<file path="src/rtl/int_ctrl.sv">
// Interrupt controller feeding CP0: synchronises raw IRQ lines, keeps edge/level
// pending state, arbitrates lowest-index-first and hands one request at a time to CP0.
module int_ctrl #(
  parameter int N_IRQ       = 8,
  parameter int SYNC_STAGES = 2
) (
  input  logic             clk,
  input  logic             rst,
  input  logic [N_IRQ-1:0] irq_src,
  input  logic             reg_we,
  input  logic [1:0]       reg_addr,
  input  logic [31:0]      reg_wdata,
  output logic [31:0]      reg_rdata,
  output logic             ir_in,
  output logic [4:0]       irq_id,
  input  logic             ack
);

  typedef enum logic [1:0] {
    S_IDLE = 2'd0,
    S_REQ  = 2'd1,
    S_WAIT = 2'd2
  } state_t;

  localparam logic [1:0] A_MASK    = 2'd0;
  localparam logic [1:0] A_EDGE    = 2'd1;
  localparam logic [1:0] A_PENDING = 2'd2;
  localparam logic [1:0] A_CAUSE   = 2'd3;

  state_t           r_state;
  logic [N_IRQ-1:0] r_sync [SYNC_STAGES];
  logic [N_IRQ-1:0] r_hist;
  logic [N_IRQ-1:0] r_mask;
  logic [N_IRQ-1:0] r_edge_cfg;
  logic [N_IRQ-1:0] r_pend_edge;
  logic [31:0]      r_rdata;
  logic             r_ir_in;
  logic [4:0]       r_irq_id;

  logic [N_IRQ-1:0] w_sync;
  logic [N_IRQ-1:0] w_edge;
  logic [N_IRQ-1:0] w_pending;
  logic [N_IRQ-1:0] w_elig;
  logic [N_IRQ-1:0] w_w1c;
  logic [N_IRQ-1:0] w_clr;
  logic [4:0]       w_win_id;
  logic             w_dispatch;
  logic [31:0]      w_cause;
  logic             w_unused_wdata;

  assign w_sync    = r_sync[SYNC_STAGES-1];
  assign w_edge    = w_sync & ~r_hist;
  // Level-type bits are a live view of the synchronised line; edge-type bits are latched.
  assign w_pending = (r_pend_edge & r_edge_cfg) | (w_sync & ~r_edge_cfg);
  assign w_elig    = w_pending & r_mask;
  assign w_w1c     = (reg_we && (reg_addr == A_PENDING)) ? reg_wdata[N_IRQ-1:0] : '0;
  assign w_dispatch = (r_state == S_IDLE) && (|w_elig);
  assign w_cause   = {(r_state != S_IDLE), 26'd0, r_irq_id};
  assign w_unused_wdata = ^reg_wdata;

  // Lowest-index eligible source wins; scanning downward leaves the smallest index last.
  always_comb begin
    w_win_id = 5'd0;
    for (int i = N_IRQ - 1; i >= 0; i--) begin
      w_win_id = w_elig[i] ? 5'(i) : w_win_id;
    end
  end

  // Clear sources: software W1C plus the dispatch clear of the winning source.
  always_comb begin
    w_clr = '0;
    for (int i = 0; i < N_IRQ; i++) begin
      w_clr[i] = w_w1c[i] | (w_dispatch && (w_win_id == 5'(i)));
    end
  end

  // Synchronisers, configuration registers, edge pending state and read-back.
  always_ff @(posedge clk) begin
    if (rst) begin
      for (int s = 0; s < SYNC_STAGES; s++) begin
        r_sync[s] <= '0;
      end
      r_hist      <= '0;
      r_mask      <= '0;
      r_edge_cfg  <= '0;
      r_pend_edge <= '0;
      r_rdata     <= 32'd0;
    end else begin
      r_sync[0] <= irq_src;
      for (int s = 1; s < SYNC_STAGES; s++) begin
        r_sync[s] <= r_sync[s-1];
      end
      r_hist <= w_sync;
      if (reg_we && (reg_addr == A_MASK)) begin
        r_mask <= reg_wdata[N_IRQ-1:0];
      end else begin
        r_mask <= r_mask;
      end
      if (reg_we && (reg_addr == A_EDGE)) begin
        r_edge_cfg <= reg_wdata[N_IRQ-1:0];
      end else begin
        r_edge_cfg <= r_edge_cfg;
      end
      // A new edge wins over any clear landing on the same edge.
      r_pend_edge <= ((r_pend_edge & ~w_clr) | w_edge) & r_edge_cfg;
      case (reg_addr)
        A_MASK:    r_rdata <= 32'(r_mask);
        A_EDGE:    r_rdata <= 32'(r_edge_cfg);
        A_PENDING: r_rdata <= 32'(w_pending);
        A_CAUSE:   r_rdata <= w_cause;
        default:   r_rdata <= 32'd0;
      endcase
    end
  end

  // Request FSM with registered ir_in pulse and latched source ID.
  always_ff @(posedge clk) begin
    if (rst) begin
      r_state  <= S_IDLE;
      r_ir_in  <= 1'b0;
      r_irq_id <= 5'd0;
    end else begin
      case (r_state)
        S_IDLE: begin
          if (w_dispatch) begin
            r_state  <= S_REQ;
            r_ir_in  <= 1'b1;
            r_irq_id <= w_win_id;
          end else begin
            r_state  <= S_IDLE;
            r_ir_in  <= 1'b0;
          end
        end
        S_REQ: begin
          r_state <= S_WAIT;
          r_ir_in <= 1'b0;
        end
        S_WAIT: begin
          r_ir_in <= 1'b0;
          if (ack) begin
            r_state <= S_IDLE;
          end else begin
            r_state <= S_WAIT;
          end
        end
        default: begin
          r_state <= S_IDLE;
          r_ir_in <= 1'b0;
        end
      endcase
    end
  end

  assign reg_rdata = r_rdata;
  assign ir_in     = r_ir_in;
  assign irq_id    = r_irq_id;

endmodule
</file>
<file path="config.mk">
export PLATFORM = ihp-sg13g2
export DESIGN_NAME = int_ctrl
export DESIGN_NICKNAME = d
export VERILOG_FILES = /design/src/rtl/int_ctrl.sv
export SDC_FILE = /design/constraint.sdc
export NUM_CORES = 1
export LEC_CHECK = 0
export BUFFER_PORTS_ARGS = -buffer_cell sg13g2_buf_2
export CELL_PAD_IN_SITES_DETAIL_PLACEMENT = 0
export CELL_PAD_IN_SITES_GLOBAL_PLACEMENT = 1
export CORE_MARGIN = 20
export CORE_UTILIZATION = 43
export CTS_BUF_LIST = sg13g2_buf_8
export DETAILED_ROUTE_END_ITERATION = 12
export GPL_TIMING_DRIVEN = 0
export PLACE_DENSITY = 0.9
export SLEW_MARGIN = 20
export SYNTH_ARGS = -nofsm -noshare
export SYNTH_HDL_FRONTEND = slang
export SYNTH_SLANG_ARGS = --single-unit
</file>
<file path="constraint.sdc">
create_clock -name clk -period 1.4 [get_ports clk]
set_input_delay 0.14 -clock clk [delete_from_list [all_inputs] [get_ports clk]]
set_output_delay 0.14 -clock clk [all_outputs]
set_load 0.01 [all_outputs]
</file>
==> run metrics, run 1 <==
Metal4 wire length=~360 um; Tmin final=~1300 ps; Initial Util=between 40% and 50%; outcome=finished, violations left; failing checks=fanout limit; pin count of the biggest net entering global routing=17; Core Area=around 0.012 mm2; Setup Skew=7.792 ps; Die Span Y=between 150 and 200 um; Sequential Area=about 0.0031 mm2; Metal2 GRT Util=between 10% and 20%; max-fanout violation count=1; # rows=29; CP max FO=6; starting DRC count in detailed routing=approximately 120; most crowded layer after global routing=Metal2; CP Class=reg2reg; Critical Path AT=approximately 1400 ps; Tcrit/Tclk final=between 90 and 100%; share of layout cells above drive strength 1=12.26%; Metal3 Use GR=a little under 10%; Setup Total Neg Slack=0 ps; clock latency on the worst-skew pair=between 200 and 250 ps; drc violations=0; CTS tree=built; Metal2 WL=between 5000 and 6000 um; diode count=0; clk sinks=between 60 and 70; Worst Hold Slack=61.18 ps; Tapcells=0; first-pass GRT wire length=15850 um; Slew headroom=between 80% and 90%; nets=~510; routability cong.=about 0.5; Hold Buf Count CTS=0; hold path depth=2; most frequent cells in the layout=dfrbpq_1, tiehi, nand2_1, buf_1, a21oi_1; post-route design area=about 0.0069 mm2; wire length per cell=22.20 um; CTS Buffer Depth=2; post-synthesis cell type count=27; Die Area=between 0.02 and 0.025 mm2; Max VDD drop=between 0.004 and 0.005 V; Multi-input gate area=around 0.0021 mm2; total grt overflow=0; post-synthesis cell count=320; number of fill cells in the layout=682; CTS clk-pin slew, worst paths=about 30 ps; IO Pins=84; fmax=around 770 MHz; vias in the first global route=around 2.3k; max cap viols=0; synthesized area per cell=~17 um2; post-synth top area share=56.12%; H-tree depth=4; Initial DRT Pass Iterations=4; CP endpoint kind=register; critical path required time=1490 ps; worst-case reg-to-reg path depth=5; Tot GR Track Use=under 10%; Root Buffer=buf_8; mapped cell area=0.005499 mm2; dpl ws=-136.0 ps; Pleak=approximately 370 nW; synth top area cells=dfrbpq_1, nand2_1, a21oi_1, buf_1, nor2b_1; initial antenna violation count=0; Routed Antenna Nets=0; Hold Path Class=in2reg; P per Cell Area=a little under 600 mW/mm2; CP Launch Type=register; Num CTS Buffers=17; worst setup margin=99.69 ps; Slew @ Worst Pin=about 320 ps; Port-buffer cells=32; RSZ-0062 raised after global routing=no; vias per inst=a little over 5; HPWL after DPL=between 8000 and 9000 um; Final setup viols=0; Yosys reg bits=63; max-slew violations=0; Layout area overhead=25.27%; final wirelength=10320 um; Post-Place Cell Area=around 0.0065 mm2; Metal3 WL=between 4000 and 5000 um; die extent in x=between 150 and 200 um; area leader, netlist=dfrbpq_1; post-synthesis sequential area ratio=between 50% and 60%; Global Route Metal4 Usage=less than 1%; Vias=roughly 2.3k; final-report hold violation count=0; YS warnings=1
metal layers:
metal,vias to the layer above,part of all wire [%]
Metal5,-,0
Metal2,972,54
Metal4,0,3.5
Metal3,52,43
Metal1,1313,-
area by class of cell:
class                   instances  share of cell area, %
flip-flops and latches         63                  44.80
multi-input cells             210                  29.97
tie cells                      88                  9.270
clock buffers                  17                  5.820
repair buffers                 41                  5.162
plain buffers                  39                  4.425
inverters                       6                 0.4741
clock inverters                 1                0.07901
worst max-delay path: stages (launching register included):
cell	delay, ps
dfrbpq_1	220
mux2_2	220
a22oi_1	220
nand4_1	280
a21o_1	180
o21ai_1	40
where the power goes:
group	switching, W	internal (W)
clock network	0.000487	0.000882
registers	0.0000212	0.00250
logic	0.000128	0.0000956
kinds of logic (layout without fill, tap and decap cells):
family,Yosys count,count (layout),synth area share [%]
simple gates,136,136,21.28
compound gates,63,63,11.38
flops,63,63,56.12
buf+inv,45,104,6.137
other cells,2,88,0.2640
mux,11,11,4.817
repair_timing:
| action | CTS | global route |
|---|---|---|
| hold endpoints to repair | 0 | 0 |
| gates resized for setup | 0 | 1 |
| endpoints found under the setup margin | 0 | 3 |
| setup buffers | 0 | 1 |
through the flow:
step,power (W),utilization (%),cells
after floorplan,0.002682,-,406
after global placement,0.002744,51.87,438
after detailed placement,0.002754,52.34,446
after CTS,0.004137,55.63,464
after global routing,0.004240,55.72,465
final,0.004111,55.72,465
registers in the layout, summed over array words and instances, names as in the netlist:
signal       count
r_sync          16
reg_rdata        9
r_edge_cfg       8
r_hist           8
r_mask           8
r_pend_edge      8
irq_id           3
r_state          2
ir_in            1
worst paths after layout:
kind                         startpoint                  endpoint  slack, ps
max          r_edge_cfg[3]$_SDFFE_PP0P_    irq_id[0]$_SDFFE_PP0P_        100
min                          irq_src[2]   r_sync[0][2]$_SDFF_PP0_         60
max reg2reg  r_edge_cfg[3]$_SDFFE_PP0P_    irq_id[0]$_SDFFE_PP0P_        100
min reg2reg     r_sync[0][6]$_SDFF_PP0_  r_sync[0][14]$_SDFF_PP0_        260
cell usage after synthesis:
| cell | number |
|---|---|
| inv_1 | 6 |
| and2_1 | 8 |
| or2_1 | 1 |
| o21ai_1 | 6 |
| tielo | 1 |
| a21o_1 | 8 |
| buf_2 | 3 |
| mux2_2 | 3 |
| and3_1 | 3 |
| nand2b_1 | 11 |
| tiehi | 1 |
| nand3_1 | 7 |
| a221oi_1 | 2 |
| a21oi_1 | 39 |
| nand2_1 | 51 |
| dfrbpq_1 | 63 |
| buf_8 | 1 |
| a22oi_1 | 8 |
| nor2_1 | 12 |
| mux2_1 | 5 |
| buf_1 | 35 |
| nand4_1 | 4 |
| nor3_1 | 3 |
| nor2b_1 | 28 |
| nand3b_1 | 6 |
| mux4_1 | 3 |
| and4_1 | 2 |
(Power assumes the default switching activity.)
==> inputs of run 2 (changes only) <==
- REMOVE_ABC_BUFFERS: unset -> 1
==> run metrics, run 2 (synthesis results as in run 1) <==
P per Cell Area=between 600 and 700 mW/mm2; Hold Buf Count CTS=0; Worst Hold Slack=between 60 and 70 ps; HPWL after DPL=between 7000 and 8000 um; fmax=762.7 MHz; nets=483; Slew headroom=approximately 87%; Layout area overhead=21.15%; max-slew violations=0; Setup Total Neg Slack=0 ps; failing checks=fanout limit; Num CTS Buffers=17; share of layout cells above drive strength 1=about 13%; crit-path leading delay family=compound AO/OA/AOI/OAI gates; Metal4 wire length=approximately 350 um; max cap viols=0; r2r setup slk=90 ps; vias per inst=roughly 5.4; Tcrit/Tclk final=a little over nine tenths; CP bufs+invs=0; drc violations=0; outcome=finished, violations left; Vias=2346; slowest CP cell=a221oi_1; CP endpoint kind=register; Metal2 WL=5544 um; CTS clk-pin slew, worst paths=30 ps; H-tree depth=4; first-pass GRT wire length=around 16000 um; Tapcells=0; initial antenna violation count=0; Pleak=about 380 nW; CP Launch Type=register; Hold Path Class=in2reg; DR top layer=Metal4; routability cong.=between 0.5 and 0.6; Tot GR Track Use=roughly 6.3%; CTS Buffer Depth=2; Critical Path, Cell by Cell=mux2_1 > a221oi_1 > nand3b_1 > a21o_1 > a21o_1; Hold Path Origin=irq_src[4]; Core Area=between 0.01 and 0.015 mm2; CP Depth=5; most frequent CP cell=a21o_1; final wirelength=10320 um; hold path depth=2; RSZ-0062 raised after global routing=no; fin cells=about 440; Metal3 WL=roughly 4400 um; Min-Delay Endpoint=r_sync[0][4]$_SDFF_PP0_; Slew @ Worst Pin=between 300 and 400 ps; IO Pins=84; Port-buffer cells=34; CP Class=reg2reg; pin count of the biggest net entering global routing=17; Final setup viols=0; vias in the first global route=approximately 2.4k; number of fill cells in the layout=a little over 700; worst-case reg-to-reg path depth=5; Tmin final=~1300 ps; Initial DRT Pass Iterations=4; largest reg by FF count=r_sync; Max VDD drop=0.02034 V; total grt overflow=0; Critical Path AT=approximately 1400 ps; Die Area=0.02344 mm2; wire length per cell=23.66 um; diode count=0; placed cells=between 400 and 500; clk sinks=63; Die Span Y=153.1 um; Setup Skew=4.560 ps; r2r endpoint=r_pend_edge[5]$_SDFF_PP0_; clock latency on the worst-skew pair=~220 ps; Root Buffer=buf_8; critical path required time=1510 ps; # rows=29; die extent in x=approximately 150 um; Multi-input gate area=~0.0021 mm2; CP max stage delay=310 ps; Routed Antenna Nets=0; starting DRC count in detailed routing=roughly 170; final-report hold violation count=0; Initial Util=44.48%; CP max FO=5; CTS tree=built; most frequent cells in the layout=dfrbpq_1, tiehi, nand2_1, a21oi_1, buf_2; max-fanout violation count=1; max FFs per register=16; Sequential Area=0.003086 mm2; utilization after layout=53.88%; worst r2r src=r_edge_cfg[1]$_SDFFE_PP0P_
==> run 2: changes by cell type in the layout (fill, tap and decap cells not counted), sizes merged <==
cell and change:
buf -29
==> run 2: routing by layer <==
metal / up-vias / track usage [%]
Metal1: 1252 / -
Metal2: 1034 / 16.24
Metal3: 60 / 9.600
Metal4: 0 / 0.07797
Metal5: - / 0
==> run 2: layout make-up <==
class | count | area share [%]
flip-flops and latches | 63 | 46.32
multi-input cells | 210 | 30.99
tie cells | 88 | 9.586
repair buffers | 51 | 6.509
clock buffers | 17 | 6.019
inverters | 6 | 0.4902
clock inverters | 1 | 0.08170
==> run 2: per-stage QoR <==
step | cell area, um2 | worst slack, ps | power [W]
floorplan | 5819 | 296.2 | 0.002645
global placement | 6127 | -133.6 | 0.002719
detailed placement | 6236 | -181.6 | 0.002733
CTS | 6643 | 47.79 | 0.004116
global route | 6662 | 4.386 | 0.004229
finish | 6662 | 88.94 | 0.004095
==> run 2: worst reg2reg max path, stage by stage, from the launching register on <==
cell      delay, ps
dfrbpq_1        230
mux2_1          240
a221oi_1        310
nand3b_1        180
a21o_1          140
a21o_1          100
==> run 2: how the worst max path moves through the flow <==
stage / to / from
after global placement: r_pend_edge[5]$_SDFF_PP0_ / rst
final: r_pend_edge[5]$_SDFF_PP0_ / r_edge_cfg[1]$_SDFFE_PP0P_
after floorplan: r_pend_edge[5]$_SDFF_PP0_ / r_edge_cfg[0]$_SDFFE_PP0P_
after global routing: r_pend_edge[5]$_SDFF_PP0_ / r_edge_cfg[1]$_SDFFE_PP0P_
after detailed placement: r_edge_cfg[7]$_SDFFE_PP0P_ / reg_addr[1]
after CTS: r_edge_cfg[1]$_SDFFE_PP0P_ / reg_addr[1]
==> run 2: power by group <==
part / switching [W] / total [W] / internal, W
Combinational: 0.000124 / 0.000205 / 0.0000814
Sequential: 0.0000208 / 0.00252 / 0.00250
Clock: 0.000490 / 0.00137 / 0.000882
==> run 2: what timing repair did <==
action	CTS	global route
setup buffers	0	2
endpoints found under the setup margin	0	9
hold endpoints to repair	0	0
resized for setup	0	1
==> inputs of run 3 (changes only) <==
- ABC_CLOCK_PERIOD_IN_PS: unset -> 1400
- CORE_MARGIN: 20 -> 22
==> run metrics, run 3 (synthesis results as in run 1) <==
critical path required time=roughly 1500 ps; P per Cell Area=613.7 mW/mm2; Routed Antenna Nets=0; CP Class=reg2reg; wire length per cell=23.35 um; total grt overflow=0; Tapcells=0; IO Pins=between 80 and 90; largest reg by FF count=r_sync; final wirelength=around 10000 um; Core Area=~0.012 mm2; Worst Hold Slack=slightly below 70 ps; Final setup viols=0; Tcrit/Tclk final=93.01%; CP max FO=5; outcome=finished, violations left; nets=about 480; Setup Skew=around 3.4 ps; Initial DRT Pass Iterations=4; Pleak=between 300 and 400 nW; diode count=0; worst setup margin=~98 ps; clk sinks=63; CTS clk-pin slew, worst paths=~30 ps; Vias=2282; vias per inst=5.234; Max VDD drop=just over 0.008 V; CTS Buffer Depth=2; Initial Util=roughly 44%; max FFs per register=16; Tmin final=between 1000 and 1500 ps; Tot GR Track Use=under 10%; combinational share of power=around 5.0%; clock latency on the worst-skew pair=220 ps; Clock Power Share=between 30% and 40%; Layout area overhead=21.15%; Reg power frac=61.6%; initial antenna violation count=0; share of layout cells above drive strength 1=12.84%; # rows=29; Slew headroom=between 80% and 90%; Num CTS Buffers=17; Die Span Y=about 160 um; Int Power=between 0.003 and 0.004 W; die extent in x=157.1 um; drc violations=0; failing checks=fanout limit; HPWL after DPL=slightly below 8000 um; CP Launch Type=register; Sw Ratio=between 10% and 20%; pin count of the biggest net entering global routing=17; Critical Path AT=1410 ps; starting DRC count in detailed routing=110; RSZ-0062 raised after global routing=no; most frequent cells in the layout=dfrbpq_1, tiehi, nand2_1, a21oi_1, buf_2; Port-buffer cells=34; first-pass GRT wire length=16180 um; H-tree depth=4; fmax=between 700 and 800 MHz; Slew @ Worst Pin=around 320 ps; Hold Path Class=in2reg; Psw=0.0006285 W; routability cong.=roughly 0.55; Root Buffer=buf_8; dpl ws=-170.5 ps; CP endpoint kind=register; max-fanout violation count=1; Die Area=between 0.02 and 0.025 mm2; final-report hold violation count=0; max cap viols=0; CTS tree=built; vias in the first global route=roughly 2.4k; max-slew violations=0
run 3: cell counts in the layout (fill, tap and decap cells not counted):
No cell type changed its count.
run 3: path summary, 6_finish.rpt:
kind         slack (ps)                  startpoint                        end  cells after the start
max                 100  r_edge_cfg[1]$_SDFFE_PP0P_  r_pend_edge[5]$_SDFF_PP0_                      5
min                  70                  irq_src[3]    r_sync[0][3]$_SDFF_PP0_                      2
max reg2reg         100  r_edge_cfg[1]$_SDFFE_PP0P_  r_pend_edge[5]$_SDFF_PP0_                      5
min reg2reg         260     r_sync[0][4]$_SDFF_PP0_   r_sync[0][12]$_SDFF_PP0_                      1
run 3: timing repair:
| action | in CTS | in global routing |
|---|---|---|
| setup endpoints to repair | 0 | 8 |
| setup buffers | 0 | 2 |
| gates resized for setup | 0 | 1 |
| hold buffers | 0 | 0 |
run 3: worst max-delay path, cell delays in order (launching register included):
cell and delay (ps):
dfrbpq_1 230, mux2_1 240, a221oi_1 290, nand3b_1 180, a21o_1 150, a21o_1 100
run 3: final cells by class:
| type | count | area (um2) |
|---|---|---|
| multi-input cells | 210 | 2065 |
| clock inverters | 1 | 5.443 |
| fillers | 706 | 5703 |
| flip-flops and latches | 63 | 3086 |
| tie cells | 88 | 638.7 |
| inverters | 6 | 32.66 |
| clock buffers | 17 | 401.0 |
| repair buffers | 51 | 433.6 |
run 3: power groups by stage:
stage | Sequential, W | Combinational [W] | Clock, W
6_report | 0.00252 | 0.000205 | 0.00137
5_1_grt | 0.00252 | 0.000231 | 0.00147
4_1_cts | 0.00252 | 0.000199 | 0.00140
3_5_place_dp | 0.00254 | 0.000198 | 0
3_3_place_gp | 0.00254 | 0.000184 | 0
2_1_floorplan | 0.00253 | 0.000113 | 0
run 3: through the flow:
step / utilization [%] / TNS, ps / instance area, um2 / power (W) / std cells
2_1_floorplan: - / 0 / 5819 / 0.002645 / 367
3_3_place_gp: 49.55 / -138.5 / 6127 / 0.002719 / 401
3_5_place_dp: 50.43 / -1372 / 6236 / 0.002735 / 416
4_1_cts: 53.72 / 0 / 6643 / 0.004111 / 434
5_1_grt: 53.88 / 0 / 6662 / 0.004217 / 436
6_report: 53.88 / 0 / 6662 / 0.004089 / 436
run 3: metal layers:
layer	GRT usage [%]	vias up	routed length, um
Metal1	-	1261	-
Metal2	15.58	975	5386
Metal3	9.437	46	4471
Metal4	0.01896	0	324
Metal5	0	-	0
